[src/rtl/zl_ts_sync_ctrl.sv]
// Transport-stream sync acquisition: hunts for 0x47/0xB8 sync bytes, verifies packet
// alignment, then forwards locked packets through a one-deep output register with arm tags.
module zl_ts_sync_ctrl #(
  parameter int unsigned Packet_len   = 204,
  parameter int unsigned Lock_count   = 3,
  parameter int unsigned Unlock_count = 3,
  parameter int unsigned N_arms       = 12
) (
  input  logic        clk,
  input  logic        rst_n,
  input  logic        data_in_req,
  output logic        data_in_ack,
  input  logic [7:0]  data_in,
  output logic        data_out_req,
  input  logic        data_out_ack,
  output logic [7:0]  data_out,
  output logic        data_out_sop,
  output logic [3:0]  data_out_arm,
  output logic        locked,
  output logic [15:0] sync_err_count
);

  localparam int unsigned PosW   = (Packet_len > 1) ? $clog2(Packet_len) : 1;
  localparam int unsigned CntMax = (Lock_count > Unlock_count) ? Lock_count : Unlock_count;
  localparam int unsigned CntW   = $clog2(CntMax + 1);

  localparam logic [PosW-1:0] PosLast = PosW'(Packet_len - 1);
  localparam logic [3:0]      ArmLast = 4'(N_arms - 1);
  localparam logic [CntW-1:0] LockN   = CntW'(Lock_count);
  localparam logic [CntW-1:0] UnlockN = CntW'(Unlock_count);

  typedef enum logic [1:0] {
    HUNT,
    VERIFY,
    LOCK
  } state_e;

  state_e          state_q, state_d;
  logic [PosW-1:0] pos_q, pos_d;
  logic [3:0]      arm_q, arm_d;
  logic [CntW-1:0] vcnt_q, vcnt_d;
  logic [CntW-1:0] mcnt_q, mcnt_d;
  logic [15:0]     err_q, err_d;
  logic [7:0]      dout_q, dout_d;
  logic            req_q, req_d;
  logic            sop_q, sop_d;
  logic [3:0]      oarm_q, oarm_d;

  logic            in_xfer;
  logic            is_sync;
  logic            at_sop;
  logic            fwd;
  logic [PosW-1:0] pos_inc;
  logic [3:0]      arm_inc;
  logic [CntW-1:0] vcnt_inc;
  logic [CntW-1:0] mcnt_inc;

  // In LOCK a byte may only be taken when the output register is free or draining.
  assign data_in_ack = data_in_req && (state_q != LOCK || !req_q || data_out_ack);
  assign in_xfer     = data_in_req && data_in_ack;
  assign is_sync     = (data_in == 8'h47) || (data_in == 8'hB8);
  assign at_sop      = (pos_q == '0);

  // arm_q runs alongside pos_q as pos mod N_arms; both wrap together at packet end.
  assign pos_inc  = (pos_q == PosLast) ? '0 : pos_q + PosW'(1);
  assign arm_inc  = (pos_q == PosLast || arm_q == ArmLast) ? '0 : arm_q + 4'd1;
  assign vcnt_inc = vcnt_q + CntW'(1);
  assign mcnt_inc = mcnt_q + CntW'(1);

  always_comb begin
    state_d = state_q;
    pos_d   = pos_q;
    arm_d   = arm_q;
    vcnt_d  = vcnt_q;
    mcnt_d  = mcnt_q;
    err_d   = err_q;
    fwd     = 1'b0;
    if (in_xfer) begin
      case (state_q)
        HUNT: begin
          if (is_sync) begin
            state_d = VERIFY;
            vcnt_d  = CntW'(1);
            pos_d   = pos_inc;
            arm_d   = arm_inc;
          end
        end
        VERIFY: begin
          pos_d = pos_inc;
          arm_d = arm_inc;
          if (at_sop) begin
            if (is_sync) begin
              vcnt_d = vcnt_inc;
              if (vcnt_inc == LockN) begin
                state_d = LOCK;
                vcnt_d  = '0;
                fwd     = 1'b1;
              end
            end else begin
              state_d = HUNT;
              vcnt_d  = '0;
              pos_d   = '0;
              arm_d   = '0;
            end
          end
        end
        LOCK: begin
          pos_d = pos_inc;
          arm_d = arm_inc;
          fwd   = 1'b1;
          if (at_sop) begin
            if (is_sync) begin
              mcnt_d = '0;
            end else begin
              if (err_q != '1) err_d = err_q + 16'd1;
              mcnt_d = mcnt_inc;
              if (mcnt_inc == UnlockN) begin
                state_d = HUNT;
                mcnt_d  = '0;
                pos_d   = '0;
                arm_d   = '0;
                fwd     = 1'b0;
              end
            end
          end
        end
        default: begin
          state_d = HUNT;
          pos_d   = '0;
          arm_d   = '0;
          vcnt_d  = '0;
          mcnt_d  = '0;
        end
      endcase
    end
  end

  // Output stage: a new forward overwrites only a byte that is leaving this same cycle.
  always_comb begin
    dout_d = dout_q;
    req_d  = req_q;
    sop_d  = sop_q;
    oarm_d = oarm_q;
    if (fwd) begin
      dout_d = data_in;
      req_d  = 1'b1;
      sop_d  = at_sop;
      oarm_d = arm_q;
    end else if (req_q && data_out_ack) begin
      req_d = 1'b0;
    end
  end

  always_ff @(posedge clk or negedge rst_n) begin
    if (!rst_n) begin
      state_q <= HUNT;
      pos_q   <= '0;
      arm_q   <= '0;
      vcnt_q  <= '0;
      mcnt_q  <= '0;
      err_q   <= '0;
      dout_q  <= '0;
      req_q   <= 1'b0;
      sop_q   <= 1'b0;
      oarm_q  <= '0;
    end else begin
      state_q <= state_d;
      pos_q   <= pos_d;
      arm_q   <= arm_d;
      vcnt_q  <= vcnt_d;
      mcnt_q  <= mcnt_d;
      err_q   <= err_d;
      dout_q  <= dout_d;
      req_q   <= req_d;
      sop_q   <= sop_d;
      oarm_q  <= oarm_d;
    end
  end

  assign data_out_req   = req_q;
  assign data_out       = dout_q;
  assign data_out_sop   = sop_q;
  assign data_out_arm   = oarm_q;
  assign locked         = (state_q == LOCK);
  assign sync_err_count = err_q;

endmodule

[config.mk]
export PLATFORM = ihp-sg13g2
export DESIGN_NAME = zl_ts_sync_ctrl
export DESIGN_NICKNAME = d
export VERILOG_FILES = /design/src/rtl/zl_ts_sync_ctrl.sv
export SDC_FILE = /design/constraint.sdc
export NUM_CORES = 1
export LEC_CHECK = 0
export BUFFER_PORTS_ARGS = -buffer_cell sg13g2_buf_4
export CAP_MARGIN = 20
export CORE_ASPECT_RATIO = 0.8
export CORE_MARGIN = 25
export CORE_UTILIZATION = 60
export DETAILED_ROUTE_END_ITERATION = 7
export PLACE_DENSITY = 0.94
export SLEW_MARGIN = 20
export SYNTH_ARGS = -nofsm -noshare
export SYNTH_HDL_FRONTEND = slang
export SYNTH_SLANG_ARGS = --single-unit
[constraint.sdc]
create_clock -name clk -period 2.75 [get_ports clk]
set_input_delay 0.55 -clock clk [delete_from_list [all_inputs] [get_ports clk]]
set_output_delay 0.55 -clock clk [all_outputs]
set_load 0.1 [all_outputs]
[ihp-sg13g2_excerpts/config.mk]
# From ihp-sg13g2/config.mk (excerpt)
# A value set with ?= is a default, which the design's own settings replace.
export DONT_USE_CELLS += \
sg13g2_lgcp_1 \
sg13g2_sighold \
sg13g2_slgcp_1 \
sg13g2_dfrbp_2
export MIN_ROUTING_LAYER    ?= Metal2
export MAX_ROUTING_LAYER    ?= Metal5
[ihp-sg13g2_excerpts/tech.lef]
# From ihp-sg13g2/lef/sg13g2_tech.lef (excerpt)
LAYER Metal2
  TYPE ROUTING ;
  DIRECTION VERTICAL ;
  PITCH 0.48 ;
  WIDTH 0.20 ;
END Metal2
LAYER Metal3
  TYPE ROUTING ;
  DIRECTION HORIZONTAL ;
  PITCH 0.42 ;
  WIDTH 0.20 ;
END Metal3
LAYER Metal4
  TYPE ROUTING ;
  DIRECTION VERTICAL ;
  PITCH 0.48 ;
  WIDTH 0.20 ;
END Metal4
LAYER Metal5
  TYPE ROUTING ;
  DIRECTION HORIZONTAL ;
  PITCH 0.42 ;
  WIDTH 0.20 ;
END Metal5
# From ihp-sg13g2/lef/sg13g2_stdcell.lef (excerpt)
SITE CoreSite
  CLASS CORE ;
  SIZE 0.48 BY 3.78 ;
END CoreSite
[ihp-sg13g2_excerpts/setRC.tcl]
# From ihp-sg13g2/setRC.tcl (excerpt)
# Resistance in kohm and capacitance in pF, per um of wire. Final timing uses extracted values instead.
set_layer_rc -layer Metal2 -resistance 2.53519E-03 -capacitance 1.69121E-04
set_layer_rc -layer Metal3 -resistance 1.54329E-03 -capacitance 1.82832E-04
set_layer_rc -layer Metal4 -resistance 6.31424E-04 -capacitance 1.66454E-04
set_layer_rc -layer Metal5 -resistance 6.84051E-04 -capacitance 8.57431E-05
set_wire_rc -signal -resistance 2.07259E-03 -capacitance 1.73072E-04
set_wire_rc -clock -resistance 2.48603E-03 -capacitance 1.44812E-04
[ihp-sg13g2_excerpts/cells.lib]
/* Excerpt of the cell library that the flow read, with its values unchanged. It holds, for a
   selection of cell families, the type with the most total area after synthesis (run 1). It also
   covers part of the worst setup path after layout (run 1). Some of that path's arcs have their
   delay table, with only the index points near the path's slews and loads. Further tables are
   examples, with their first few index points only. Everything else is left out. */
/* ihp-sg13g2/lib/sg13g2_stdcell_typ_1p20V_25C.lib */
library (sg13g2_stdcell_typ_1p20V_25C) {
  delay_model : table_lookup;
  capacitive_load_unit (1,pf);
  leakage_power_unit : "1pW";
  time_unit : "1ns";
  voltage_unit : "1V";
  input_threshold_pct_fall : 50;
  input_threshold_pct_rise : 50;
  nom_temperature : 25;
  nom_voltage : 1.2;
  output_threshold_pct_fall : 50;
  output_threshold_pct_rise : 50;
  slew_lower_threshold_pct_fall : 20;
  slew_lower_threshold_pct_rise : 20;
  slew_upper_threshold_pct_fall : 80;
  slew_upper_threshold_pct_rise : 80;
  operating_conditions (sg13g2_stdcell_typ_1p20V_25C) {
    process : 1;
    temperature : 25;
    voltage : 1.2;
  }
  lu_table_template (TIMING_DELAY_7x7ds1) {
    variable_1 : input_net_transition;
    variable_2 : total_output_net_capacitance;
  }
  power_lut_template (passive_POWER_7x1ds1) {
    variable_1 : input_transition_time;
  }
  cell (sg13g2_a21oi_1) {
    area : 9.072;
    pin (Y) {
      direction : "output";
      function : "!((A1*A2)+B1)";
      timing () {
        related_pin : "A1";
        timing_sense : negative_unate;
        timing_type : combinational;
        cell_fall (TIMING_DELAY_7x7ds1) {
          index_1 ("0.0966, 0.174, 0.3294");
          index_2 ("0.001, 0.0234, 0.039");
          values ( \
            "0.0686326, 0.176287, 0.240891", \
            "0.0868663, 0.213236, 0.281434", \
            "0.112125, 0.271752, 0.351187" \
          );
        }
      }
    }
    pin (A1) {
      direction : "input";
      capacitance : 0.00301392;
    }
    pin (A2) {
      direction : "input";
      capacitance : 0.00304949;
    }
    pin (B1) {
      direction : "input";
      capacitance : 0.00287829;
    }
  }
  cell (sg13g2_and2_1) {
    area : 9.072;
    pin (X) {
      direction : "output";
      function : "(A*B)";
      timing () {
        related_pin : "B";
        timing_sense : positive_unate;
        timing_type : combinational;
        cell_rise (TIMING_DELAY_7x7ds1) {
          index_1 ("0.174, 0.3294");
          index_2 ("0.0234, 0.039, 0.0648");
          values ( \
            "0.19369, 0.237393, 0.309169", \
            "0.226618, 0.270243, 0.341977" \
          );
        }
      }
    }
    pin (A) {
      direction : "input";
      capacitance : 0.00254256;
    }
    pin (B) {
      direction : "input";
      capacitance : 0.00253612;
    }
  }
  cell (sg13g2_buf_1) {
    area : 7.2576;
    pin (X) {
      direction : "output";
      function : "A";
      timing () {
        related_pin : "A";
        timing_sense : positive_unate;
        timing_type : combinational;
        cell_rise (TIMING_DELAY_7x7ds1) {
          index_1 ("0.174, 0.3294, 0.6408");
          index_2 ("0.039, 0.0648, 0.108");
          values ( \
            "0.214343, 0.286279, 0.406452", \
            "0.246186, 0.317797, 0.437829", \
            "0.292117, 0.363637, 0.483223" \
          );
        }
      }
    }
    pin (A) {
      direction : "input";
      capacitance : 0.00226339;
    }
  }
  cell (sg13g2_dfrbpq_1) {
    area : 48.9888;
    cell_leakage_power : 510.516;
    pin (Q) {
      direction : "output";
      function : "IQ";
      timing () {
        related_pin : "CLK";
        timing_sense : non_unate;
        timing_type : rising_edge;
        cell_fall (TIMING_DELAY_7x7ds1) {
          index_1 ("0.0186, 0.0966");
          index_2 ("0.0234, 0.039");
          values ( \
            "0.209118, 0.243731", \
            "0.246853, 0.281603" \
          );
        }
      }
    }
    pin (CLK) {
      direction : "input";
      capacitance : 0.00276968;
      internal_power () {
        rise_power (passive_POWER_7x1ds1) {
          index_1 ("0.0186, 0.0966, 0.174");
          values ( \
            "0.0110468, 0.0106605, 0.0106869" \
          );
        }
      }
    }
    pin (D) {
      direction : "input";
      capacitance : 0.00141962;
    }
    pin (RESET_B) {
      direction : "input";
      capacitance : 0.00508666;
    }
    ff (IQ,IQN) {
      clear : "RESET_B'";
      clocked_on : "CLK";
      next_state : "D";
    }
  }
  cell (sg13g2_mux2_1) {
    area : 18.144;
    cell_leakage_power : 246.339;
    pin (X) {
      direction : "output";
      function : "(!S*A0)+(S*A1)";
    }
    pin (A0) {
      direction : "input";
      capacitance : 0.00278055;
    }
    pin (A1) {
      direction : "input";
      capacitance : 0.00288461;
    }
    pin (S) {
      direction : "input";
      capacitance : 0.00505031;
    }
  }
  cell (sg13g2_nand2_1) {
    area : 7.2576;
    cell_leakage_power : 81.2456;
    pin (Y) {
      direction : "output";
      function : "!(A*B)";
    }
    pin (A) {
      direction : "input";
      capacitance : 0.00288593;
    }
    pin (B) {
      direction : "input";
      capacitance : 0.00297812;
    }
  }
  cell (sg13g2_nor4_1) {
    area : 10.8864;
    pin (Y) {
      direction : "output";
      function : "!(A+B+C+D)";
      timing () {
        related_pin : "A";
        timing_sense : negative_unate;
        timing_type : combinational;
        cell_rise (TIMING_DELAY_7x7ds1) {
          index_1 ("0.0186, 0.0966");
          index_2 ("0.001, 0.0234");
          values ( \
            "0.11587, 0.382602", \
            "0.141161, 0.408673" \
          );
        }
      }
    }
    pin (A) {
      direction : "input";
      capacitance : 0.00298675;
    }
    pin (B) {
      direction : "input";
      capacitance : 0.003003;
    }
    pin (C) {
      direction : "input";
      capacitance : 0.00297233;
    }
    pin (D) {
      direction : "input";
      capacitance : 0.00283259;
    }
  }
  cell (sg13g2_o21ai_1) {
    area : 9.072;
    cell_leakage_power : 126.64;
    pin (Y) {
      direction : "output";
      function : "!((A1+A2)*B1)";
    }
    pin (A1) {
      direction : "input";
      capacitance : 0.00337155;
    }
    pin (A2) {
      direction : "input";
      capacitance : 0.0033406;
    }
    pin (B1) {
      direction : "input";
      capacitance : 0.00320963;
    }
  }
  cell (sg13g2_xnor2_1) {
    area : 14.5152;
    cell_leakage_power : 194.767;
    pin (Y) {
      direction : "output";
      function : "!(A^B)";
    }
    pin (A) {
      direction : "input";
      capacitance : 0.00562179;
    }
    pin (B) {
      direction : "input";
      capacitance : 0.00508831;
    }
  }
}
* After elaboration in Yosys (flattened, before gate mapping)
Cells that the tools add are included.
** Operators by class
- Add/subtract/negate cells :: 5
- Multiply operators :: 0
- Divide/modulo/power cells :: 0
- Magnitude comparators :: 0
- Eq/ne operators :: 16
- Shift-type cells :: 0
- Multiplexer cells :: 42
- Bitwise logic cells :: 3
- Reduce and logical (&&, ||, !) cells :: 17
** Operator list (number)
- two-way mux 8 bit :: 7
- two-way mux 4 bit :: 7
- two-way mux 2 bit :: 13
- one-hot mux 8 bit (3 select lines) :: 1
- adder 16 x 1 -> 16 bit (second input constant) :: 1
- == test 8 bit (second input constant) :: 2
- != test 16 bit (second input constant) :: 1
- one-hot mux 2 bit (3 select lines) :: 2
- one-hot mux 4 bit (3 select lines) :: 1
- two-way mux 1 bit :: 9
- adder 8 x 1 -> 8 bit (second input constant) :: 1
- == test 8 x 7 -> 1 bit (second input constant) :: 1
- zero test 8 bit :: 1
- != test 2 bit (second input constant) :: 4
- AND reduction 7 bit :: 1
- == test 2 bit (second input constant) :: 3
- AND reduction 5 bit :: 1
- adder 2 x 1 -> 2 bit (second input constant) :: 2
- adder 4 x 1 -> 4 bit (second input constant) :: 1
- == test 4 bit (second input constant) :: 1
- logical OR 1 bit :: 4
- != test 2 x 1 -> 1 bit (second input constant) :: 2
- one-hot mux 2 bit (2 select lines) :: 1
- AND reduction 4 bit :: 1
- 11 further kinds :: 15
** Word-level totals
- Flip-flop bits (word level) :: 48
- Bits in latches :: 0
- RAM bits :: 0
- Bits in read-only memories :: 0
- Bits of input ports :: 12
- Output and inout port bits :: 32
- Word-level logic and storage cells :: 93
- Memories kept :: 0

* Longest topological paths before layout
Gate-level depths: netlist (run 1).
- Depth in word-level cells :: 8
- Gate-level depth with buffers :: 10
- Gate-level depth less buffers :: 6

* Worst setup path after synthesis (run 1)
No wires, ideal clock.
- Path kind :: in2out
- From :: in data_out_ack
- To :: out data_in_ack
- Arrival :: 1.199 ns
- Data required time :: 2.200 ns
- Setup slack :: 1.001 ns
- Cell stages on the path :: 4
- Path buffers :: 1
- Path through :: nand2b_1 > o21ai_1 > buf_1 > inv_1
** On the way
- Longest elaborated chain between the ends :: 2
** Ends and longest elaborated chain
- start: declaration :: line 15 : input logic data_out_ack,
- logical OR 1 bit :: line 59 : assign data_in_ack = data_in_req && (state_q != LOCK || !req_q || data_out_ack);
- logical AND 1 bit :: line 59
- end: declaration :: line 12 : output logic data_in_ack,
No other way between the ends.

* Final worst setup path (run 1)
- From :: reg pos_q[1]
- To :: reg oarm_q[2], in the netlist data_out_arm[2]
** On the way
- Longest elaborated chain between the ends :: 4
- Elaborated cells between the ends (all ways) :: 5
- Those cells by class :: mux: 4; reduce/logical: 1
** Ends and longest elaborated chain
- start: declaration :: line 39 : logic [PosW-1:0] pos_q, pos_d;
- start signal: assignment :: line 168 : pos_q <= pos_d;
- zero test 8 bit (*) :: line 62 : assign at_sop = (pos_q == '0);
- two-way mux 1 bit (on tied branches) :: line 111, 91
- one-hot mux 1 bit (2 select lines) (*) :: line 79 : case (state_q)
- two-way mux 1 bit (*) :: line 78 : if (in_xfer) begin
- end signal: assignment :: line 176 : oarm_q <= oarm_d;
- end: declaration :: line 47 : logic [3:0] oarm_q, oarm_d;
Mark *: on every way between the ends. The rest lies on a longest branch, timed or not.
A chain may end at the register's enable or synchronous reset.

* Cells and area after synthesis (run 1), for the excerpt's cell types
** Instances and area
- dfrbpq_1 :: number 48, area of all instances 2351.5 um^2
- mux2_1 :: number 13, area of all instances 235.9 um^2
- o21ai_1 :: number 25, area of all instances 226.8 um^2
- xnor2_1 :: number 12, area of all instances 174.2 um^2
- nand2_1 :: number 21, area of all instances 152.4 um^2
- a21oi_1 :: number 11, area of all instances 99.8 um^2
- nor4_1 :: number 9, area of all instances 98.0 um^2
- and2_1 :: number 6, area of all instances 54.4 um^2
- buf_1 :: number 6, area of all instances 43.5 um^2
- other types (23) :: number 100, area of all instances 1017.7 um^2
- all cells :: number 251, area of all instances 4454.2 um^2

* Worst setup path after layout (run 1), arc by arc
Extracted parasitics: loads include the wires, and delays are computed at the effective capacitance, not at the whole load.
** Launch
- Path kind :: reg2reg
- Launch clock arrival :: 0.2275 ns
** Arcs
- dfrbpq_1 :: pins CLK to Q, edge in and out rise to fall, input wire delay 0.0000 ns, input slew 0.0432 ns, load capacitance 0.0262 pF, cell delay 0.2270 ns
- nor4_1 :: pins A to Y, edge in and out fall to rise, input wire delay 0.0002 ns, input slew 0.0859 ns, load capacitance 0.0162 pF, cell delay 0.3188 ns
- and2_1 :: pins B to X, edge in and out rise to rise, input wire delay 0.0003 ns, input slew 0.3186 ns, load capacitance 0.0302 pF, cell delay 0.2431 ns
- a21oi_1 :: pins A1 to Y, edge in and out rise to fall, input wire delay 0.0003 ns, input slew 0.1316 ns, load capacitance 0.0038 pF, cell delay 0.0912 ns
- o21ai_1 :: pins A2 to Y, edge in and out fall to rise, input wire delay 0.0000 ns, input slew 0.0607 ns, load capacitance 0.0389 pF, cell delay 0.3425 ns
- buf_1 :: pins A to X, edge in and out rise to rise, input wire delay 0.0005 ns, input slew 0.4033 ns, load capacitance 0.0429 pF, cell delay 0.2677 ns
- mux2_1 :: pins S to X, edge in and out rise to fall, input wire delay 0.0007 ns, input slew 0.1811 ns, load capacitance 0.0051 pF, cell delay 0.2066 ns
** At the end point
- Arrival :: 1.9266 ns
- Data required time :: 2.8661 ns
- Setup slack :: 0.9396 ns

==> results of run 1 <==
==> placed cells by master, fill, tap and decap left out, drive strengths merged, types with 2 or more instances in the layout <==
| master | n |
|---|---|
| and4 | 4 |
| nor3 | 3 |
| xnor2 | 12 |
| mux2 | 13 |
| nand3 | 15 |
| nor4 | 12 |
| a21oi | 11 |
| a22oi | 5 |
| or2 | 9 |
| nor2b | 6 |
| dfrbpq | 48 |
| o21ai | 25 |
| inv | 11 |
| a21o | 4 |
| nand2 | 22 |
| nand2b | 16 |
| nand4 | 2 |
| buf | 69 |
| nor2 | 10 |
| and2 | 6 |
| xor2 | 2 |
==> power by group through the flow <==
stage,clock [mW],sequential [mW],combinational (mW)
2_1_floorplan,0,1.13,0.119
3_3_place_gp,0,1.12,0.187
3_5_place_dp,0,1.13,0.197
4_1_cts,0.269,1.12,0.198
5_1_grt,0.293,1.12,0.217
6_report,0.262,1.12,0.200
==> layer usage <==
layer	routed length, um	vias up	part of all wire (%)	GRT usage, %
Metal1	-	1024	-	-
Metal3	3580	81	43	9.30
Metal4	409	2	4.9	0.404
Metal2	4340	911	52	16.0
Metal5	4	-	0.048	0
==> sequential cells by signal, summed over array words and instances (netlist names) <==
name	count
sync_err_count	16
data_out	8
pos_q	8
arm_q	4
data_out_arm	4
mcnt_q	2
state_q	2
vcnt_q	2
data_out_req	1
data_out_sop	1
==> kinds of logic (layout without fill, tap and decap cells) <==
kind of cell,after synthesis,count (layout)
buf+inv,22,80
mux,13,13
flops,48,48
xor+xnor,14,14
compound gates,46,46
simple gates,108,108
==> layout make-up <==
| type | instances | area share [%] |
|---|---|---|
| Clock buffer | 9 | 2.51 |
| Sequential cell | 48 | 45.2 |
| Inverter | 11 | 1.26 |
| Timing Repair Buffer | 60 | 14.4 |
| Multi-Input combinational cell | 181 | 36.7 |
==> worst max-delay path, cell delays in order, from the launching register on <==
cell and delay (ns):
dfrbpq_1 0.23, nor4_1 0.32, and2_1 0.24, a21oi_1 0.09, o21ai_1 0.34, buf_1 0.27, mux2_1 0.21
==> cell usage after synthesis (all sizes together) <==
cell and instances:
or2 9, inv 11, mux2 13, xor2 2, nor3 3, dfrbpq 48, or4 1, nor4 12
and3 1, nor2b 6, and4 4, o21ai 25, nand4 2, nand3b 1, nand2 22, and2 6
a21oi 11, a21o 4, buf 11, a22oi 5, xnor2 12, nand2b 16, nand3 15, a221oi 1
nor2 10
==> path summary, 6_finish.rpt <==
check | startpoint | end | slack [ns]
setup reg to reg | pos_q[1]$_DFFE_PN0P_ | data_out_arm[2]$_DFFE_PN0P_ | 0.94
max in group asynchronous | rst_n | data_out[4]$_DFFE_PN0P_ | 1.72
min in group asynchronous | rst_n | arm_q[2]$_DFFE_PN0P_ | 0.50
setup / recovery | pos_q[1]$_DFFE_PN0P_ | data_out_arm[2]$_DFFE_PN0P_ | 0.94
hold reg to reg | sync_err_count[6]$_DFFE_PN0P_ | sync_err_count[6]$_DFFE_PN0P_ | 0.30
hold / removal | sync_err_count[6]$_DFFE_PN0P_ | sync_err_count[6]$_DFFE_PN0P_ | 0.30
==> metrics.cfg, run 1 <==
[placement]
dp_slack_ns=0.867
dp.final_hpwl_mm=6.62
dp.cells=300
placed_area_um2=5070
io_buffers=43
routabilityCongestion=0.536

[clocking]
htree_levels=3
cts_buffers=9
cts_resized=0
clk_latency_ns=0.23
hold_buffers=0
clock_tree.buffer_depth=2
cts_sinks=48
clk_pin_slew_ns=0.05
cts_tree=done
clock-root-buffer=buf_4
post-cts-setup-buffer-count=0

[cells_and_area]
antenna_cells=0
finalNetCount=323
postLayoutCoreUtil_pct=72.1
syn_to_final_growth_pct=16.8
n_fill_cell=309
instances_no_fill=309
final_design_area_no_fill_um2=5200
multi_input_area_um2=1910
final-seq-area_um2=2350
final_layout_size_suffix_gt1_share_pct=18.8

[job]
max-cap-violations=0

[floorplanning]
fp-row-count=20
initial_core_util_pct=61.7
dieWidth_um=146
tapcell.inserted=0
dieArea_um2=18600
design.portCount=44
core_region_area_um2=7220
die_y_um=127

[synthesis]
synth_top_area_share_pct=52.8
synth_compound_area_share_pct=10.0
synth_cells=251
yosys.area_share.simple_pct=23.0
synth_xor_area_share_pct=4.56
synth_cell_type_count=32
syn_area_per_cell_um2=17.7
netlist_area_um2=4450
ys_warn_count=1
synth_top_area_cell=dfrbpq_1
synth_area_leaders=dfrbpq_1 (53%), mux2_1 (5.3%), o21ai_1 (5.1%), xnor2_1 (3.9%), nand2_1 (3.4%)
synth_comb_area_leader=simple AND/OR/NAND/NOR gates
muxShareOfSynthArea_pct=5.30
synth_seq_area_share_pct=52.8
synthesis.nets=263
synth.ff_latch_count=48

[timing]
setup_viol=0
holdWs_ns=0.299
skew_ns=0.00525
tightest_slew_ns=0.403
finalCritPeriodShare_pct=65.8
max_freq_ghz=0.552
drv_slew=0
max-slew-margin-rel_pct=83.9
setup_ws_ns=0.940
fanout_violations=0
hold_viol_final=0
min_period_ns=1.81
tns_ns=0
rsz0062_at_grt=no

[route]
vias=2018
vias_per_cell=6.53
drtAntennaViolNets=0
wl_mm=8.33
drcViolationCount=0
drt_first_iter_violations=133
avgRoutedWirePerCell_um=26.9
dr.pass1.iters=4

[pwr]
power.share.clock_pct=16.6
comb_power_share_pct=12.7
power.leakage_nw=164
ir_drop_mv=3.38
p_sw_uw=323
seqPwrFrac_pct=70.7
internal_power_mw=1.25
p_per_area_nw_per_um2=303
p_sw_share_pct=20.5
p_total_mw=1.58

[critical_path]
worstRegToRegCells=6
arrival_ns=1.93
worstPathMaxFanout=7
cp-end-kind=register
path_class=reg2reg
start_kind=register
cp.required_ns=2.87

[min_path]
hold_class=reg2reg
min_path_cells=1

[grt]
grt_overflow_total=0
groute.usage.overall_pct=6.19
grt_pass1_wl_mm=12.8
grt_max_degree=9
antenna_found_initial=0
grt_pass1_vias=1932

[run_status]
status=finished, final reports clean

Power figures use the tool's default switching activity.
==> run 2, diff against run 1 <==
--- a/config.mk
+++ b/config.mk
@@ -9,9 +9,9 @@
 export CAP_MARGIN = 20
 export CORE_ASPECT_RATIO = 0.8
 export CORE_MARGIN = 25
-export CORE_UTILIZATION = 60
+export CORE_UTILIZATION = 56
 export DETAILED_ROUTE_END_ITERATION = 7
-export PLACE_DENSITY = 0.94
+export PLACE_DENSITY = 0.89
 export SLEW_MARGIN = 20
 export SYNTH_ARGS = -nofsm -noshare
 export SYNTH_HDL_FRONTEND = slang
==> constraint.sdc (replaced) <==
create_clock -name clk -period 1.7 [get_ports clk]
set_input_delay 0.34 -clock clk [delete_from_list [all_inputs] [get_ports clk]]
set_output_delay 0.34 -clock clk [all_outputs]
set_load 0.1 [all_outputs]
==> run 2 against run 1 <==
  * Core utilization shrank 2.4 points
  * Global-route usage shrank 0.32 points
  * Flip-flop and latch count is the same
  * Power grew 61%
  * Clock power grew 61%
  * Wire length shrank 4.3%
  * Die area grew 4.5%
  * Cell count is the same
  * Largest power group unchanged
==> metrics.cfg, run 2 (same netlist as run 1, synthesis figures left out) <==
[run_status]
status=finished, final reports clean

[cells_and_area]
finalNetCount=323  ; unchanged
postLayoutCoreUtil_pct=69.7  ; -2.4 points
syn_to_final_growth_pct=16.9  ; about the same
n_fill_cell=350  ; +13%
largest_reg_flops=16  ; unchanged
antenna_cells=0  ; unchanged
final_layout_size_suffix_gt1_share_pct=19.4  ; +0.65 points
final_common_cell=buf_4
layout_common_cells=buf_4 (52), dfrbpq_1 (48), o21ai_1 (25)

[clocking]
post-cts-setup-buffer-count=0  ; unchanged
hold_buffers=0  ; unchanged
clock-root-buffer=buf_4
cts_buffers=9  ; unchanged
clock_tree.buffer_depth=2  ; unchanged
clk_latency_ns=0.23  ; about the same
htree_levels=3  ; unchanged
cts_sinks=48  ; unchanged
clk_pin_slew_ns=0.05  ; about the same
cts_resized=0  ; unchanged
cts_tree=done

[critical_path]
reg2reg_slack_ns=0.19  ; -0.75 ns
cp_slowest_cell=o21ai_1
worstRegToRegCells=6  ; unchanged
crit_chain=nand2b_2 > o21ai_1 > inv_1 > buf_4
worstPathMaxFanout=7  ; unchanged
cp-end-kind=primary output
reg2reg_to=data_out_arm[1]$_DFFE_PN0P_
path_delay_family=compound AO/OA/AOI/OAI gates
r2r_start=pos_q[1]$_DFFE_PN0P_
cp.depth=4  ; -2
slowest_delay_ns=0.31  ; -0.03 ns
cp.required_ns=1.36  ; -1.51 ns
crit_buf_inv=2  ; +1
path_class=reg2out
start_kind=register
arrival_ns=1.22  ; -0.71 ns

[grt]
grt_busiest_layer=Metal2
grt_pass1_wl_mm=12.9  ; +0.45%
grt_overflow_total=0  ; unchanged
groute.usage.overall_pct=5.86  ; -0.32 points
metal4_usage_pct=0  ; -0.40 points
grtUsagemetal2_pct=14.5  ; -1.5 points
antenna_found_initial=0  ; unchanged
grt_pass1_vias=2013  ; +4.2%
grt_max_degree=9  ; unchanged
metal3_usage_pct=9.44  ; +0.14 points

[floorplanning]
dieWidth_um=150  ; +2.3%
fp-row-count=20  ; unchanged
die_y_um=130  ; +2.1%
initial_core_util_pct=59.6  ; -2.1 points
design.portCount=44  ; unchanged
tapcell.inserted=0  ; unchanged
dieArea_um2=19400  ; +4.5%
core_region_area_um2=7480  ; +3.5%

[timing]
setup_viol=0  ; unchanged
tightest_slew_ns=0.340  ; -0.0629 ns
setup_ws_ns=0.139  ; -0.801 ns
holdWs_ns=0.295  ; -0.00346 ns
fanout_violations=0  ; unchanged
hold_viol_final=0  ; unchanged
max-slew-margin-rel_pct=86.4  ; +2.5 points
skew_ns=0.00741  ; +0.00216 ns
tns_ns=0  ; unchanged
finalCritPeriodShare_pct=91.9
min_period_ns=1.56
drv_slew=0  ; unchanged
rsz0062_at_grt=no
max_freq_ghz=0.640

[placement]
dp_slack_ns=0.150  ; -0.717 ns
io_buffers=43  ; unchanged
routabilityCongestion=0.494  ; -7.8%
dp.final_hpwl_mm=6.34  ; -4.2%

[route]
drtAntennaViolNets=0  ; unchanged
wl_mm=7.97  ; -4.3%
drcViolationCount=0  ; unchanged
vias=1955  ; -3.1%
avgRoutedWirePerCell_um=25.8  ; -4.3%
vias_per_cell=6.33  ; -3.1%
drt_first_iter_violations=92  ; -31%
dr.pass1.iters=4  ; unchanged

[pwr]
ir_drop_mv=4.87  ; +44%
power.leakage_nw=174  ; +6.1%
p_total_mw=2.54  ; +61%
p_per_area_nw_per_um2=489  ; +61%

[job]
max-cap-violations=0  ; unchanged

[min_path]
min_from=sync_err_count[3]$_DFFE_PN0P_
hold_end=sync_err_count[3]$_DFFE_PN0P_
hold_class=reg2reg
min_path_cells=1  ; unchanged

-- run 2: changes by cell type in the layout (fill, tap and decap cells not counted) --
| cell | delta |
|---|---|
| buf_1 | -2 |
| buf_2 | +2 |
-- run 2: worst register-to-register path: cells and delay by family (launching register included) --
family,cells,stage delay (ns)
flops,1,0.22
simple gates,2,0.51
compound gates,2,0.23
buf+inv,1,0.22
mux,1,0.21
-- run 2: metrics by stage --
stage / std cells / area, um2
after detailed placement: 300 / 5080
after global routing: 309 / 5210
after floorplan: 251 / 4450
after CTS: 309 / 5210
final: 309 / 5210
after global placement: 300 / 5080
-- run 2: final cells by class --
cell class | instances | area [um2] | area share (%)
Timing Repair Buffer | 60 | 751 | 14.4
Inverter | 11 | 65.3 | 1.25
Multi-Input combinational cell | 181 | 1910 | 36.7
Clock buffer | 9 | 131 | 2.51
Sequential cell | 48 | 2350 | 45.2
-- run 2: worst max path at each step --
stage                                             start                              to
final                            state_q[0]$_DFFE_PN0P_                     data_in_ack
after global routing             state_q[0]$_DFFE_PN0P_                     data_in_ack
after CTS                        state_q[0]$_DFFE_PN0P_                     data_in_ack
after detailed placement                     data_in[0]            pos_q[5]$_DFFE_PN0P_
after global placement                     data_out_ack     data_out_arm[1]$_DFFE_PN0P_
after floorplan           sync_err_count[0]$_DFFE_PN0P_  sync_err_count[14]$_DFFE_PN0P_
-- run 2: where the power goes --
part / total, mW / switching, mW / internal, mW
Combinational: 0.324 / 0.187 / 0.136
Clock: 0.421 / 0.227 / 0.194
Sequential: 1.80 / 0.100 / 1.70
Total: 2.54 / 0.515 / 2.03
-- run 2: metal layers --
| metal | vias up | wire, um | part of all wire (%) |
|---|---|---|---|
| Metal3 | 45 | 3490 | 44 |
| Metal5 | - | 0 | 0 |
| Metal4 | 0 | 189 | 2.4 |
| Metal1 | 1024 | - | - |
| Metal2 | 886 | 4290 | 54 |
==> run 3, diff against run 2 <==
--- a/config.mk
+++ b/config.mk
@@ -10,8 +10,9 @@
 export CORE_ASPECT_RATIO = 0.8
 export CORE_MARGIN = 25
 export CORE_UTILIZATION = 56
+export CTS_CLUSTER_DIAMETER = 30
 export DETAILED_ROUTE_END_ITERATION = 7
-export PLACE_DENSITY = 0.89
+export PLACE_DENSITY = 0.8
 export SLEW_MARGIN = 20
 export SYNTH_ARGS = -nofsm -noshare
 export SYNTH_HDL_FRONTEND = slang
==> run 3 against run 2 <==
  * Via count down 1.9%
  * Largest cell class unchanged
  * Global-route usage is 0.056 points lower
  * Flip-flop and latch count stayed put
  * Critical path type unchanged
  * Critical endpoint unchanged
  * Register-to-register slack about the same
  * Die area unchanged
  * Clock power up 1%
==> metrics.cfg, run 3 (same netlist as run 1, synthesis figures left out) <==
[placement]
io_buffers=43  ; unchanged
dp.final_hpwl_mm=6.15  ; -3.0%
routabilityCongestion=0.526  ; +6.5%

[clocking]
cts_sinks=48  ; unchanged
htree_levels=3  ; unchanged
clock_tree.buffer_depth=2  ; unchanged
clk_pin_slew_ns=0.04  ; about the same
cts_buffers=9  ; unchanged
post-cts-setup-buffer-count=0  ; unchanged
clock-root-buffer=buf_4
hold_buffers=0  ; unchanged
cts_resized=0  ; unchanged
cts_tree=done
clk_latency_ns=0.23  ; about the same

[grt]
grt_overflow_total=0  ; unchanged
grt_max_degree=9  ; unchanged
groute.usage.overall_pct=5.81  ; -0.056 points
antenna_found_initial=0  ; unchanged
grt_pass1_wl_mm=12.7  ; -1.5%
grt_pass1_vias=2065  ; +2.6%

[route]
drcViolationCount=0  ; unchanged
route.metal4.wl_um=60  ; -68%
vias_per_cell=6.19  ; -2.2%
avgRoutedWirePerCell_um=25.2  ; -2.1%
drtAntennaViolNets=0  ; unchanged
drt_first_iter_violations=69  ; -25%
dr_wl_metal3_mm=3.82  ; +9.6%
vias=1918  ; -1.9%
drt-metal2-wl_mm=3.94  ; -8.1%
wl_mm=7.83  ; -1.8%
dr.pass1.iters=4  ; unchanged

[floorplanning]
tapcell.inserted=0  ; unchanged
core_region_area_um2=7480  ; unchanged
dieWidth_um=150  ; unchanged
dieArea_um2=19400  ; unchanged
initial_core_util_pct=59.6  ; unchanged
fp-row-count=20  ; unchanged
design.portCount=44  ; unchanged
die_y_um=130  ; unchanged

[timing]
drv_slew=0  ; unchanged
rsz0062_at_grt=no
max-slew-margin-rel_pct=88.3  ; +1.8 points
tightest_slew_ns=0.294  ; -0.0460 ns
skew_ns=0.00499  ; -0.00242 ns
setup_viol=0  ; unchanged
hold_viol_final=0  ; unchanged
fanout_violations=0  ; unchanged
max_freq_ghz=0.655  ; +2.2%
holdWs_ns=0.296  ; +0.000601 ns
finalCritPeriodShare_pct=89.8  ; -2.0 points
tns_ns=0  ; unchanged
min_period_ns=1.53  ; -0.0342 ns

[critical_path]
path_class=reg2out
arrival_ns=1.19  ; -0.03 ns
start_kind=register
cp.required_ns=1.36  ; about the same
reg2reg_slack_ns=0.18  ; about the same
cp-end-kind=primary output
worstPathMaxFanout=8  ; +1

[cells_and_area]
finalNetCount=324  ; +0.31%
layout_common_cells=buf_4 (52), dfrbpq_1 (48), o21ai_1 (25)
final_layout_size_suffix_gt1_share_pct=19.4  ; -0.063 points
postLayoutCoreUtil_pct=69.8  ; +0.097 points
syn_to_final_growth_pct=17.1
largest_reg_flops=16  ; unchanged
antenna_cells=0  ; unchanged
final_common_cell=buf_4

[min_path]
hold_class=reg2reg

[pwr]
p_per_area_nw_per_um2=487  ; -0.40%
power.leakage_nw=175  ; +0.27%
ir_drop_mv=5.39  ; +11%
p_total_mw=2.54  ; -0.26%

[run_status]
status=finished, final reports clean

[job]
max-cap-violations=0  ; unchanged

-- run 3: changes by cell type in the layout (fill, tap and decap cells not counted), sizes merged --
cell  previous run  this run
buf             69        70
-- run 3: final cells by class --
type | count | area, um2
repair buffers | 61 | 758
flip-flops and latches | 48 | 2350
multi-input cells | 181 | 1910
clock buffers | 9 | 131
inverters | 11 | 65.3
fillers | 347 | 2260
-- run 3: worst paths after layout --
check                                                    from                            end  cells past startpoint
worst max-delay path                   state_q[0]$_DFFE_PN0P_                    data_in_ack                      4
worst min-delay path            sync_err_count[9]$_DFFE_PN0P_  sync_err_count[9]$_DFFE_PN0P_                      1
worst max register to register         state_q[0]$_DFFE_PN0P_  sync_err_count[3]$_DFFE_PN0P_                      7
worst min register to register  sync_err_count[9]$_DFFE_PN0P_  sync_err_count[9]$_DFFE_PN0P_                      1
max in group asynchronous                               rst_n           pos_q[6]$_DFFE_PN0P_                      2
min in group asynchronous                               rst_n  sync_err_count[6]$_DFFE_PN0P_                      1
-- run 3: critical path, stage by stage, from the launching register on --
cell and delay [ns]:
dfrbpq_1 0.24, nand2b_2 0.17, o21ai_1 0.28, inv_1 0.10
buf_4 0.16
-- run 3: layer usage --
metal | track usage [%] | share of wire [%] | vias up
Metal5 | 0 | 0 | -
Metal3 | 10.5 | 49 | 23
Metal2 | 12.8 | 50 | 868
Metal4 | 0 | 0.77 | 0
Metal1 | - | - | 1027
-- run 3: through the flow --
stage / instances / area, um2 / worst slack (ns)
5_1_grt: 310 / 5210 / 0.0398
3_5_place_dp: 301 / 5080 / 0.140
4_1_cts: 310 / 5210 / 0.165
3_3_place_gp: 301 / 5080 / 0.140
2_1_floorplan: 251 / 4450 / 0.0592
6_report: 310 / 5210 / 0.173
-- run 3: report_power, final --
part	switching, mW	internal (mW)
combinational	0.179	0.137
clock	0.230	0.194
sequential	0.0989	1.70
